[config.mk]
export PLATFORM = asap7
export DESIGN_NAME = mcu51_cycle_sequencer
export DESIGN_NICKNAME = d
export VERILOG_FILES = /design/src/rtl/mcu51_cycle_sequencer_pkg.sv /design/src/rtl/mcu51_tick_decode.sv /design/src/rtl/mcu51_cycle_sequencer.sv
export SDC_FILE = /design/constraint.sdc
export NUM_CORES = 1
export LEC_CHECK = 0
export BUFFER_PORTS_ARGS = -buffer_cell BUFx2_ASAP7_75t_R
export CORE_MARGIN = 1
export CORE_UTILIZATION = 30
export CORNER = BC
export DETAILED_ROUTE_END_ITERATION = 7
export PLACE_DENSITY_LB_ADDON = 0.08
export SETUP_SLACK_MARGIN = 20.0
export SLEW_MARGIN = 15
export SYNTH_ARGS = -nofsm -noshare
export SYNTH_HDL_FRONTEND = slang
export SYNTH_HIERARCHICAL = 1
export SYNTH_MINIMUM_KEEP_SIZE = 0
export SYNTH_SLANG_ARGS = --single-unit
[constraint.sdc]
# times in ps, capacitances in fF
create_clock -name clk -period 370 [get_ports clk]
set_input_delay 37 -clock clk [delete_from_list [all_inputs] [get_ports clk]]
set_output_delay 37 -clock clk [all_outputs]
set_load 1 [all_outputs]
[src/rtl/mcu51_cycle_sequencer_pkg.sv]
// Shared machine-cycle timing constants for the MCU51 sequencer and control unit.
// Tick numbering: tick = 2*(state-1) + phase, 0..11 within one machine cycle.
package mcu51_cycle_sequencer_pkg;

  localparam int TICKS_PER_MC_FIXED = 12;
  localparam int TICK_W             = 4;

  // Address latch strobes, twice per machine cycle
  localparam logic [3:0] TICK_ALE_A0 = 4'd1;
  localparam logic [3:0] TICK_ALE_A1 = 4'd2;
  localparam logic [3:0] TICK_ALE_B0 = 4'd7;
  localparam logic [3:0] TICK_ALE_B1 = 4'd8;
  localparam logic [3:0][3:0] TICK_ALE_ALL = {TICK_ALE_A0, TICK_ALE_A1, TICK_ALE_B0, TICK_ALE_B1};

  // Opcode fetch window (MC0 only)
  localparam logic [3:0] TICK_CS_OP       = 4'd2;
  localparam logic [3:0] TICK_IR          = 4'd3;
  localparam logic [3:0] TICK_PC_OP       = 4'd4;
  localparam logic [3:0] TICK_PSEN_OP_END = 4'd5;

  // Latch sample points
  localparam logic [3:0] TICK_NMC = 4'd4;
  localparam logic [3:0] TICK_F2  = 4'd6;

  // Operand fetch window (any MC with a second-byte request)
  localparam logic [3:0] TICK_CS_B2 = 4'd8;
  localparam logic [3:0] TICK_OPND  = 4'd9;
  localparam logic [3:0] TICK_PC_B2 = 4'd10;
  localparam logic [3:0] TICK_LAST  = 4'd11;

  typedef enum logic [2:0] {
    S1 = 3'd1,
    S2 = 3'd2,
    S3 = 3'd3,
    S4 = 3'd4,
    S5 = 3'd5,
    S6 = 3'd6
  } state_e;

  // Bus strobes produced for one tick
  typedef struct packed {
    logic ale;
    logic psen;
    logic code_cs;
    logic ir_en;
    logic pc_en;
    logic byte_en;
  } strobe_t;

  // Two ticks per state: S1 covers ticks 0/1, S6 covers ticks 10/11
  function automatic state_e tick_to_state(input logic [3:0] t);
    return state_e'(t[3:1] + 3'd1);
  endfunction

endpackage

[src/rtl/mcu51_tick_decode.sv]
// Combinational strobe map for the tick about to be displayed.
// The parent registers these values so each strobe is high exactly during its tick.
module mcu51_tick_decode
  import mcu51_cycle_sequencer_pkg::*;
(
  input  logic [3:0] next_tick,
  input  logic       mc0,
  input  logic       fetch2_lat,
  input  logic       ea,
  input  logic       hold,
  output strobe_t    strobes
);

  logic [3:0] ale_hit;

  for (genvar gi = 0; gi < 4; gi++) begin : g_ale
    assign ale_hit[gi] = (next_tick == TICK_ALE_ALL[gi]);
  end

  // Decode bus strobes; a held cycle drives every strobe inactive
  always_comb begin
    strobes      = '0;
    strobes.psen = 1'b1;
    if (!hold) begin
      strobes.ale     = |ale_hit;
      strobes.code_cs = (mc0 && (next_tick == TICK_CS_OP || next_tick == TICK_IR)) ||
                        (fetch2_lat && (next_tick == TICK_CS_B2 || next_tick == TICK_OPND));
      strobes.ir_en   = mc0 && (next_tick == TICK_IR);
      strobes.pc_en   = (mc0 && (next_tick == TICK_PC_OP)) ||
                        (fetch2_lat && (next_tick == TICK_PC_B2));
      strobes.byte_en = fetch2_lat && (next_tick == TICK_OPND);
      // PSEN only strobes for external code; internal ROM fetches keep it idle
      strobes.psen    = ea ||
                        !((mc0 && (next_tick >= TICK_IR) && (next_tick <= TICK_PSEN_OP_END)) ||
                          (fetch2_lat && (next_tick >= TICK_OPND) && (next_tick <= TICK_LAST)));
    end
  end

endmodule

[src/rtl/mcu51_cycle_sequencer.sv]
// Machine-cycle sequencer: 12 ticks per MC, 1..4 MCs per instruction.
// Holds the tick/MC counters, instruction-length and second-byte latches and the
// registered bus strobes. A held cycle shows the tick it interrupted with strobes
// idle; the release cycle re-issues that tick's strobes before counting resumes.
module mcu51_cycle_sequencer
  import mcu51_cycle_sequencer_pkg::*;
#(
  parameter int TICKS_PER_MC = 12,
  parameter int MC_W         = 2
) (
  input  logic            clk,
  input  logic            reset,
  input  logic            EA,
  input  logic            hold,
  input  logic [MC_W-1:0] n_mc,
  input  logic            fetch2_req,
  output logic [2:0]      state,
  output logic            Phase,
  output logic [MC_W-1:0] mc_idx,
  output logic            ALE,
  output logic            PSEN,
  output logic            CODE_CS,
  output logic            IR_en,
  output logic            PC_en,
  output logic            byte_en,
  output logic            instr_end
);

  if (TICKS_PER_MC != TICKS_PER_MC_FIXED) begin : g_bad_ticks
    $error("mcu51_cycle_sequencer: TICKS_PER_MC must be 12");
  end

  logic [3:0]      tick_reg, tick_next;
  logic [MC_W-1:0] mc_reg, mc_next;
  logic [MC_W-1:0] n_mc_reg, n_mc_next;
  logic            fetch2_reg, fetch2_next;
  logic            stall_reg;
  state_e          state_reg;
  logic            phase_reg;
  strobe_t         strobe_reg, strobe_next;
  logic            instr_end_reg, instr_end_next;

  // Advance counters and latches; a cycle that followed a hold repeats its tick
  always_comb begin
    tick_next   = tick_reg;
    mc_next     = mc_reg;
    n_mc_next   = n_mc_reg;
    fetch2_next = fetch2_reg;
    if (!stall_reg) begin
      if (tick_reg == TICK_NMC && mc_reg == '0) begin
        n_mc_next = n_mc;
      end
      if (tick_reg == TICK_F2) begin
        fetch2_next = fetch2_req;
      end
      if (tick_reg == TICK_LAST) begin
        tick_next   = '0;
        fetch2_next = 1'b0;
        if (mc_reg < n_mc_next) begin
          mc_next = mc_reg + MC_W'(1);
        end else begin
          // Last MC done: next instruction starts with length unknown
          mc_next   = '0;
          n_mc_next = '0;
        end
      end else begin
        tick_next = tick_reg + 4'd1;
      end
    end
  end

  mcu51_tick_decode u_tick_decode (
    .next_tick  (tick_next),
    .mc0        (mc_next == '0),
    .fetch2_lat (fetch2_next),
    .ea         (EA),
    .hold       (hold),
    .strobes    (strobe_next)
  );

  assign instr_end_next = !hold && (tick_next == TICK_LAST) && (mc_next == n_mc_next);

  // Register counters, latches and every output; reset wins over hold
  always_ff @(posedge clk) begin
    if (!reset) begin
      tick_reg      <= '0;
      mc_reg        <= '0;
      n_mc_reg      <= '0;
      fetch2_reg    <= 1'b0;
      stall_reg     <= 1'b0;
      state_reg     <= S1;
      phase_reg     <= 1'b0;
      strobe_reg    <= '{ale: 1'b0, psen: 1'b1, code_cs: 1'b0, ir_en: 1'b0,
                         pc_en: 1'b0, byte_en: 1'b0};
      instr_end_reg <= 1'b0;
    end else begin
      tick_reg      <= tick_next;
      mc_reg        <= mc_next;
      n_mc_reg      <= n_mc_next;
      fetch2_reg    <= fetch2_next;
      stall_reg     <= hold;
      state_reg     <= tick_to_state(tick_next);
      phase_reg     <= tick_next[0];
      strobe_reg    <= strobe_next;
      instr_end_reg <= instr_end_next;
    end
  end

  assign state     = state_reg;
  assign Phase     = phase_reg;
  assign mc_idx    = mc_reg;
  assign ALE       = strobe_reg.ale;
  assign PSEN      = strobe_reg.psen;
  assign CODE_CS   = strobe_reg.code_cs;
  assign IR_en     = strobe_reg.ir_en;
  assign PC_en     = strobe_reg.pc_en;
  assign byte_en   = strobe_reg.byte_en;
  assign instr_end = instr_end_reg;

endmodule
; After elaboration in Yosys (flattened, before gate mapping)
; Index checks and enable logic that the tools add are counted.
[classes]
n_addsub = 3
reduce_logical = 25
n_eq_ne = 13
order_cmp = 5
bitwise_logic = 1
n_mux = 13
[ops]
columns = operator, count
row1 = $eq A4 B4 Y1 const B, 5
row2 = $eq A4 B3 Y1 const B, 4
row3 = $mux W2, 8
row4 = $logic_and A1 B1 Y1, 13
row5 = $eq A4 B2 Y1 const B, 2
row6 = $mux W4, 2
row7 = $logic_or A1 B1 Y1, 6
row8 = $add A4 B1 Y4 const B, 1
row9 = $eq A4 B1 Y1 const B, 1
row10 = $ge A4 B2 Y1 const B, 1
row11 = $ge A4 B4 Y1 const B, 1
row12 = $le A4 B3 Y1 const B, 1
row13 = $le A4 B4 Y1 const B, 1
row14 = $logic_not A2 Y1, 2
row15 = $reduce_or A4 Y1, 1
row16 = $add A3 B1 Y3 const B, 1
row17 = $mux W1, 3
row18 = $add A2 B1 Y2 const B, 1
row19 = $eq A2 B2 Y1, 1
row20 = $logic_not A1 Y1, 2
row21 = $lt A2 B2 Y1, 1
row22 = $reduce_or A2 Y1, 1
row23 = $not A1 Y1, 1
[totals]
word_cells = 74
register_bits = 21

; Longest topological paths before layout
; Gate-level depths: netlist of run 1.
[depth]
ltp_word = 14
depth_mapped = 12
mapped_depth_nobuf = 11

; By module
; Netlist of run 1, hierarchy kept.
[by_module_without_submodules]
columns = mod, seq_area_each_um2, area_each_um2, n_inst, cells_per_inst
row1 = mcu51_cycle_sequencer, 5.832, 15.513, 1, 124
row2 = mcu51_tick_decode, 0.000, 2.537, 1, 28

; Worst setup path after synthesis of run 1
; No wires, ideal clock.
[synth_path]
path_kind = register to register
start = reg tick_reg[0]
end = reg strobe_reg, in the netlist PSEN
stages_incl_launch_ff = 13
slack_ps = 101.3
arrival_time_ps = 261.8
period_less_slack_ps = 268.7
setup_time_ps = 6.9
path_buffers = 1
path_cell_list = DFFHQNx1 -> BUFx6f -> AND2x4 -> AND5x2 -> OA31x2 -> AO22x1 -> OAI21x1 -> NOR2x1 -> INVx1 -> OR4x1 -> AND2x2 -> OR4x1 -> OR2x2
[synth_via]
elab_chain_len = 14
[synth_lines]
columns = element, line_no
row1 = start: declaration, mcu51_cycle_sequencer.sv:33  ; logic [3:0] tick_reg, tick_next;
row2 = start signal: assignment, mcu51_cycle_sequencer.sv:97  ; tick_reg <= tick_next;
row3 = $eq A4 B3 Y1, mcu51_cycle_sequencer.sv:50  ; if (tick_reg == TICK_NMC && mc_reg == '0) begin
row4 = $logic_and A1 B1 Y1, mcu51_cycle_sequencer.sv:50
row5 = $mux W2, mcu51_cycle_sequencer.sv:50
row6 = $mux W2, mcu51_cycle_sequencer.sv:49  ; if (!stall_reg) begin
row7 = $lt A2 B2 Y1, mcu51_cycle_sequencer.sv:59  ; if (mc_reg < n_mc_next) begin
row8 = $mux W2, mcu51_cycle_sequencer.sv:59
row9 = $mux W2, mcu51_cycle_sequencer.sv:56  ; if (tick_reg == TICK_LAST) begin
row10 = $mux W2, mcu51_cycle_sequencer.sv:49
row11 = $logic_not A2 Y1, mcu51_cycle_sequencer.sv:74  ; .mc0 (mc_next == '0),
row12 = $logic_and A1 B1 Y1 (2 in a row), mcu51_tick_decode.sv:34  ; !((mc0 && (next_tick >= TICK_IR) && (next_tick <= TICK_PSEN_OP_END)) ||
row13 = $logic_or A1 B1 Y1 (*), mcu51_tick_decode.sv:34
row14 = $logic_not A1 Y1 (*), mcu51_tick_decode.sv:34
row15 = $logic_or A1 B1 Y1 (*), mcu51_tick_decode.sv:33  ; strobes.psen = ea ||
row16 = end signal: assignment, mcu51_cycle_sequencer.sv:93  ; strobe_reg <= '{ale: 1'b0, psen: 1'b1, code_cs: 1'b0, ir_en: 1'b0,
row17 = end signal: assignment, mcu51_cycle_sequencer.sv:104  ; strobe_reg <= strobe_next;
row18 = end: declaration, mcu51_cycle_sequencer.sv:40  ; strobe_t strobe_reg, strobe_next;
; Every way passes the cells marked *; elsewhere a longest branch is shown, timed or not. The select of a mux whose other input is x is not followed.
; A chain may end at the register's enable or synchronous reset.

; Worst setup path after layout of run 1
[layout_path]
start = reg tick_reg[2]
end = reg strobe_reg, in the netlist PSEN
; Same word-level chain as after synthesis.

==> flow_metrics.py, run 1 <==
metrics = {
    "drt": {
        "via_per_inst": 5.56,
        "first_pass_iters": 3,
        "drc": 0,
        "routedWlPerCell_um": 1.51,
        "drtIter0Drc": 16,
        "routed_wl_um": 337,
        "ant_nets": 0,
        "vias": 1239,
    },
    "sta": {
        "fin_crit_sh_pct": 78.6,
        "hold_viol": 0,
        "fin_crit_ps": 291,
        "setup_viol": 0,
        "fmax_mhz": 3440,
        "final_max_slew_viol_count": 0,
        "tns_ps": 0,
        "rsz0062_at_grt": "no",
        "clock_skew_ps": 2.36,
        "max-slew-margin-rel_pct": 79.0,
        "worst_slew_pin_slew_ps": 67.2,
    },
    "outcome": {
        "outcome": "complete, no violations",
    },
    "die": {
        "core.rowCount": 28,
        "core-area_um2": 58.4,
        "ioPinCount": 20,
        "dieArea_um2": 95.2,
        "start_util_pct": 30.9,
        "die_height_um": 9.76,
        "die-width_um": 9.76,
    },
    "global_route": {
        "grt_max_degree": 18,
        "grt_pass1_wl_um": 549,
        "grtUsageTotal_pct": 4.46,
        "grt.overflow.total": 0,
        "grt_pass1_vias": 1229,
    },
    "setup_path": {
        "crit_path_end_kind": "flop",
        "start_kind": "flop",
        "crit_type": "reg -> reg",
        "cp_max_fo": 9,
        "arrival_ps": 326,
        "crit_required_ps": 406,
    },
    "cells_and_area": {
        "largest_reg_flops": 4,
        "fin_nets": 175,
        "syn_to_final_growth_pct": 13.2,
        "diodes": 0,
        "drive_gt1_share_pct": 37.7,
    },
    "synth": {
        "netlist_area_um2": 18.1,
        "ys_types": 32,
        "synth-seq-area-share_pct": 32.3,
        "ys_warn_count": 33,
        "syn_avg_cell_area_um2": 0.119,
        "synth_cells": 152,
        "async_flop_share_pct": 0,
        "synth_seq_cells": 20,
        "ys.flop_type": "DFFHQNx1",
        "synth_nets": 159,
    },
    "clock_network": {
        "numCtsBuffers": 3,
        "root_buffer": "BUFx2",
        "cts_max_level": 1,
        "cts_resized": 0,
        "cts_tree": "done",
        "clock_latency_ps": 34,
        "cts.path.max_buffers": 2,
        "cts_setup_buffers": 0,
        "hold_buffers": 0,
        "clock-sinks": 20,
        "path_clk_slew_ps": 26,
    },
    "power_and_ir_drop": {
        "p_leak_nw": 13.0,
        "powerDensity_nw_per_um2": 8460,
        "vdd_drop_max_mv": 1.68,
        "p_total_w": 0.000173,
    },
    "placed_design": {
        "io_buffers": 19,
        "hpwl_um": 266,
        "gp_congestion": 0.532,
    },
    "run": {
        "max-cap-violations": 0,
    },
    "min_path": {
        "hold_path.class": "in -> reg",
    },
}
[cell usage after synthesis (all sizes together) (2+ instances only)]
| cell | instances | area, um^2 |
|---|---|---|
| NAND2 | 7 | 0.612 |
| AOI211 | 2 | 0.350 |
| AND5 | 3 | 0.700 |
| AND2 | 18 | 1.63 |
| BUF | 8 | 0.962 |
| XNOR2 | 2 | 0.321 |
| AO21 | 8 | 0.700 |
| OA21 | 4 | 0.408 |
| OR4 | 5 | 0.510 |
| XOR2 | 2 | 0.335 |
| OR5 | 3 | 0.350 |
| DFFHQN | 20 | 5.83 |
| AND3 | 11 | 0.962 |
| INV | 31 | 1.44 |
| OA211 | 4 | 0.467 |
| OR2 | 3 | 0.262 |
| OR3 | 5 | 0.437 |
| NOR2 | 9 | 0.787 |
[per-stage QoR]
stage          hold slack, ps  worst slack (ps)  utilization, %  area [um^2]  std cells
6_report                 21.8              79.3            35.0         20.4        223
5_1_grt                  21.5              68.9            35.0         20.4        223
4_1_cts                  21.3              80.6            35.0         20.4        223
3_5_place_dp             61.5              78.7            34.4         20.1        219
3_3_place_gp             61.8              80.8            34.4         20.1        219
2_1_floorplan            38.0               101               -         18.1        152
[layer usage]
| metal | vias up | share of wire (%) | global-route usage [%] | wire length, um |
|---|---|---|---|---|
| M6 | 0 | 0 | 0 | 0 |
| M3 | 48 | 48 | 9.00 | 163 |
| M4 | 13 | 6.2 | 1.64 | 21 |
| M2 | 650 | 42 | 9.41 | 142 |
| M7 | - | 0 | 0 | 0 |
| M5 | 0 | 2.7 | 1.54 | 9 |
| M1 | 528 | - | - | - |
[worst paths after layout]
check | start | end | slack [ps] | cells after the start
setup / recovery | tick_reg[2] | PSEN | 79 | 11
hold / removal | hold | stall_reg | 22 | 2
setup reg to reg | tick_reg[2] | PSEN | 79 | 11
hold reg to reg | n_mc_reg[1] | n_mc_reg[1] | 63 | 2
[cell usage in the layout (no fill, tap or decap)]
| master | n |
|---|---|
| AO32x1 | 1 |
| AND4x1 | 1 |
| OA21x2 | 4 |
| NOR2x1 | 9 |
| AND3x1 | 11 |
| XOR2x1 | 1 |
| AO22x1 | 1 |
| INVx4 | 1 |
| NAND2x1 | 7 |
| OR2x2 | 3 |
| DFFHQNx1 | 20 |
| OR3x1 | 5 |
| AO21x1 | 8 |
| XNOR2x2 | 2 |
| OA211x2 | 4 |
| OR5x1 | 3 |
| XOR2x2 | 1 |
| AND5x2 | 2 |
| AND2x2 | 17 |
| OA22x2 | 1 |
| AND5x1 | 1 |
| OAI21x1 | 1 |
| OR4x1 | 5 |
| OAI22x1 | 1 |
| BUFx2 | 22 |
| INVx1 | 27 |
| AOI211x1 | 2 |
| OA31x2 | 1 |
| BUFx4f | 1 |
| AND2x4 | 1 |
| INVx2 | 3 |
[cell type report]
cell class	count	area, um^2
tap	56	1.63
multi-input combinational	93	9.81
sequential	20	5.83
inverter	31	1.44
fill	286	37.9
timing repair buffer	19	1.39
clock buffer	4	0.335
[where the power goes]
part / switching, W / internal [W]
registers: 0.00000421 / 0.0000861
logic: 0.0000198 / 0.0000194
clock network: 0.0000258 / 0.0000175
total: 0.0000498 / 0.000123
[cells by family (layout without fill, tap and decap cells)]
kind of cell           after synthesis  in the layout  synth area share (%)
AO/OA/AOI/OAI                       24             24                  15.5
XOR/XNOR                             4              4                  3.63
buffers and inverters               39             54                  13.3
flip-flops                          20             20                  32.3
AND/OR/NAND/NOR                     65             65                  35.2
[critical path: stages, from the launching register on]
cell and delay [ps]:
DFFHQNx1 59, INVx2 23, AND5x2 36, OA31x2 24
AO22x1 20, OAI21x1 15, NOR2x1 13, INVx1 9
OR4x1 31, AND2x2 17, OR4x1 25, OR2x2 16
No activity file was read; power rests on OpenSTA's default activity.
==> run 2, diff against run 1 <==
- clock period: 370 -> 240 ps (I/O delays scaled with it)
==> run 2 against run 1 <==
  * The flow now finishes with violations (setup timing)
  * Clock power up 60%
  * Global-route usage up 0.63 points
  * Wire length increased by 15%
  * Core utilization grew 5.9 points
  * Critical path depth is 1 higher
  * Sequential power increased by 51%
  * Setup slack got worse by 93 ps
  * Sequential share of layout area down 4.1 points
  * Cell count grew 16%
==> flow_metrics.py, run 2 (synthesized netlist as in run 1, its figures left out) <==
metrics = {
    "power_and_ir_drop": {
        "swShare_pct": 29.1,
        "powerDensity_nw_per_um2": 11900,
        "comb_power_share_pct": 27.8,
        "vdd_drop_max_mv": 2.53,
        "p_total_w": 0.000284,
        "power_frac_seq_pct": 47.7,
        "p_switching_w": 0.0000827,
        "clkPwrFrac_pct": 24.5,
        "p_leak_nw": 17.5,
        "p_int_w": 0.000202,
    },
    "cells_and_area": {
        "layout_commonest_cell": "BUFx3",
        "largest_reg_flops": 4,
        "diodes": 0,
        "num-fill-cells": 307,
        "fin_nets": 211,
        "final_area_um2": 23.9,
        "seqCellArea_um2": 5.83,
        "multi_input_area_um2": 9.89,
        "syn_to_final_growth_pct": 32.2,
        "drive_gt1_share_pct": 51.7,
        "final_cell_mix": "BUFx3 (33), INVx1 (26), BUFx2 (22)",
    },
    "die": {
        "dieArea_um2": 95.2,
        "start_util_pct": 30.9,
        "ioPinCount": 20,
        "die-width_um": 9.76,
        "core-area_um2": 58.4,
        "die_height_um": 9.76,
        "core.rowCount": 28,
    },
    "setup_path": {
        "path_delay_family": "simple AND/OR/NAND/NOR gates",
        "critPathSlowestCell": "DFFHQNx1",
        "max_stage_delay_ps": 43,
        "cp_num_buf_inv": 2,
        "crit_type": "reg -> reg",
        "cp_max_fo": 4,
        "start_kind": "flop",
        "crit_path_end_kind": "flop",
        "arrival_ps": 290,
        "path_common_cell": "OR4x1",
        "crit_required_ps": 277,
        "crit_chain": "BUFx3 > NAND2x1 > OR5x1 > OA31x2 > AO22x2 > OAI21x1 > NOR2x1 > INVx1 > OR4x1 > AND2x2 > OR4x1 > OR2x2",
    },
    "min_path": {
        "hold_path.class": "in -> reg",
    },
    "global_route": {
        "grt.overflow.total": 0,
        "grt_pass1_vias": 1330,
        "grtUsageTotal_pct": 5.08,
        "grt_max_degree": 18,
        "grt_pass1_wl_um": 607,
    },
    "drt": {
        "drc": 0,
        "ant_nets": 0,
        "vias": 1398,
        "drtIter0Drc": 6,
        "first_pass_iters": 3,
        "routedWlPerCell_um": 1.49,
        "via_per_inst": 5.40,
        "routed_wl_um": 387,
    },
    "outcome": {
        "violations": "setup timing",
        "outcome": "finished, violations left",
    },
    "sta": {
        "fin_crit_sh_pct": 106,
        "worst_slew_pin_slew_ps": 42.9,
        "max-slew-margin-rel_pct": 86.6,
        "setup_ws_ps": -13.3,
        "fin_crit_ps": 253,
        "hold_viol": 0,
        "fmax_mhz": 3950,
        "rsz0062_at_grt": "yes",
        "setup_viol": 3,
        "final_max_slew_viol_count": 0,
        "tns_ps": -29.8,
        "clock_skew_ps": 2.61,
    },
    "clock_network": {
        "cts.path.max_buffers": 2,
        "cts_max_level": 1,
        "root_buffer": "BUFx2",
        "clock_latency_ps": 35,
        "path_clk_slew_ps": 28,
        "clock-sinks": 20,
        "numCtsBuffers": 3,
        "hold_buffers": 0,
        "cts_tree": "done",
    },
    "placed_design": {
        "postPlaceCellArea_um2": 22.5,
        "hpwl_um": 298,
        "io_buffers": 19,
        "gp_congestion": 0.503,
    },
    "run": {
        "max-cap-violations": 0,
    },
}
-- run 2: cell count changes in the layout (fill, tap and decap cells not counted), moves of 3 or more --
cell / before / now
AO21x1: 8 / 5
BUFx6f: 0 / 3
BUFx3: 0 / 33
AO21x2: 0 / 3
-- run 2: per-stage QoR --
stage / worst slack, ps / util [%] / cells / hold slack [ps]
global route: -20.3 / 40.9 / 259 / 8.40
finish: -13.3 / 40.9 / 259 / 8.92
global placement: -23.4 / 38.5 / 245 / 49.7
floorplan: -22.3 / - / 152 / 25.0
detailed placement: -26.3 / 38.5 / 245 / 49.7
CTS: -16.1 / 40.1 / 255 / 8.24
-- run 2: metal layers --
layer	GRT usage, %	wire [um]	vias up
M1	-	-	599
M2	10.9	163	720
M3	10.6	188	64
M4	1.18	24	15
M5	1.80	11	0
M6	0	0	0
M7	0	0	-
-- run 2: path summary, 6_finish.rpt --
| kind | from | to | slack, ps | cells after the start |
|---|---|---|---|---|
| max | tick_reg[0] | PSEN | -13 | 12 |
| min | hold | stall_reg | 9 | 2 |
| max reg2reg | tick_reg[0] | PSEN | -13 | 12 |
| min reg2reg | stall_reg | n_mc_reg[1] | 68 | 3 |
-- run 2: final cells by class --
cell class	instances	share of cell area [%]
clock buffers	4	1.41
inverters	31	6.17
multi-input cells	93	41.4
flip-flops and latches	20	24.4
well taps	56	6.84
repair buffers	55	19.7
-- run 2: what timing repair did --
item,CTS,global route
gates cloned,0,0
pin swaps,4,3
endpoints found under the setup margin,6,7
gates resized for setup,4,3
setup buffers,6,4
-- run 2: power by group through the flow --
stage / sequential [W] / clock [W] / combinational [W]
4_1_cts: 0.000136 / 0.0000716 / 0.0000793
5_1_grt: 0.000136 / 0.0000747 / 0.0000825
2_1_floorplan: 0.000141 / 0 / 0.0000568
6_report: 0.000136 / 0.0000695 / 0.0000790
3_3_place_gp: 0.000141 / 0 / 0.0000768
3_5_place_dp: 0.000141 / 0 / 0.0000762
-- run 2: worst register-to-register path, delay by kind of cell (launching register included) --
family	cells	stage delay (ps)
simple gates	7	128
compound gates	3	55
flops	1	43
buf+inv	2	29
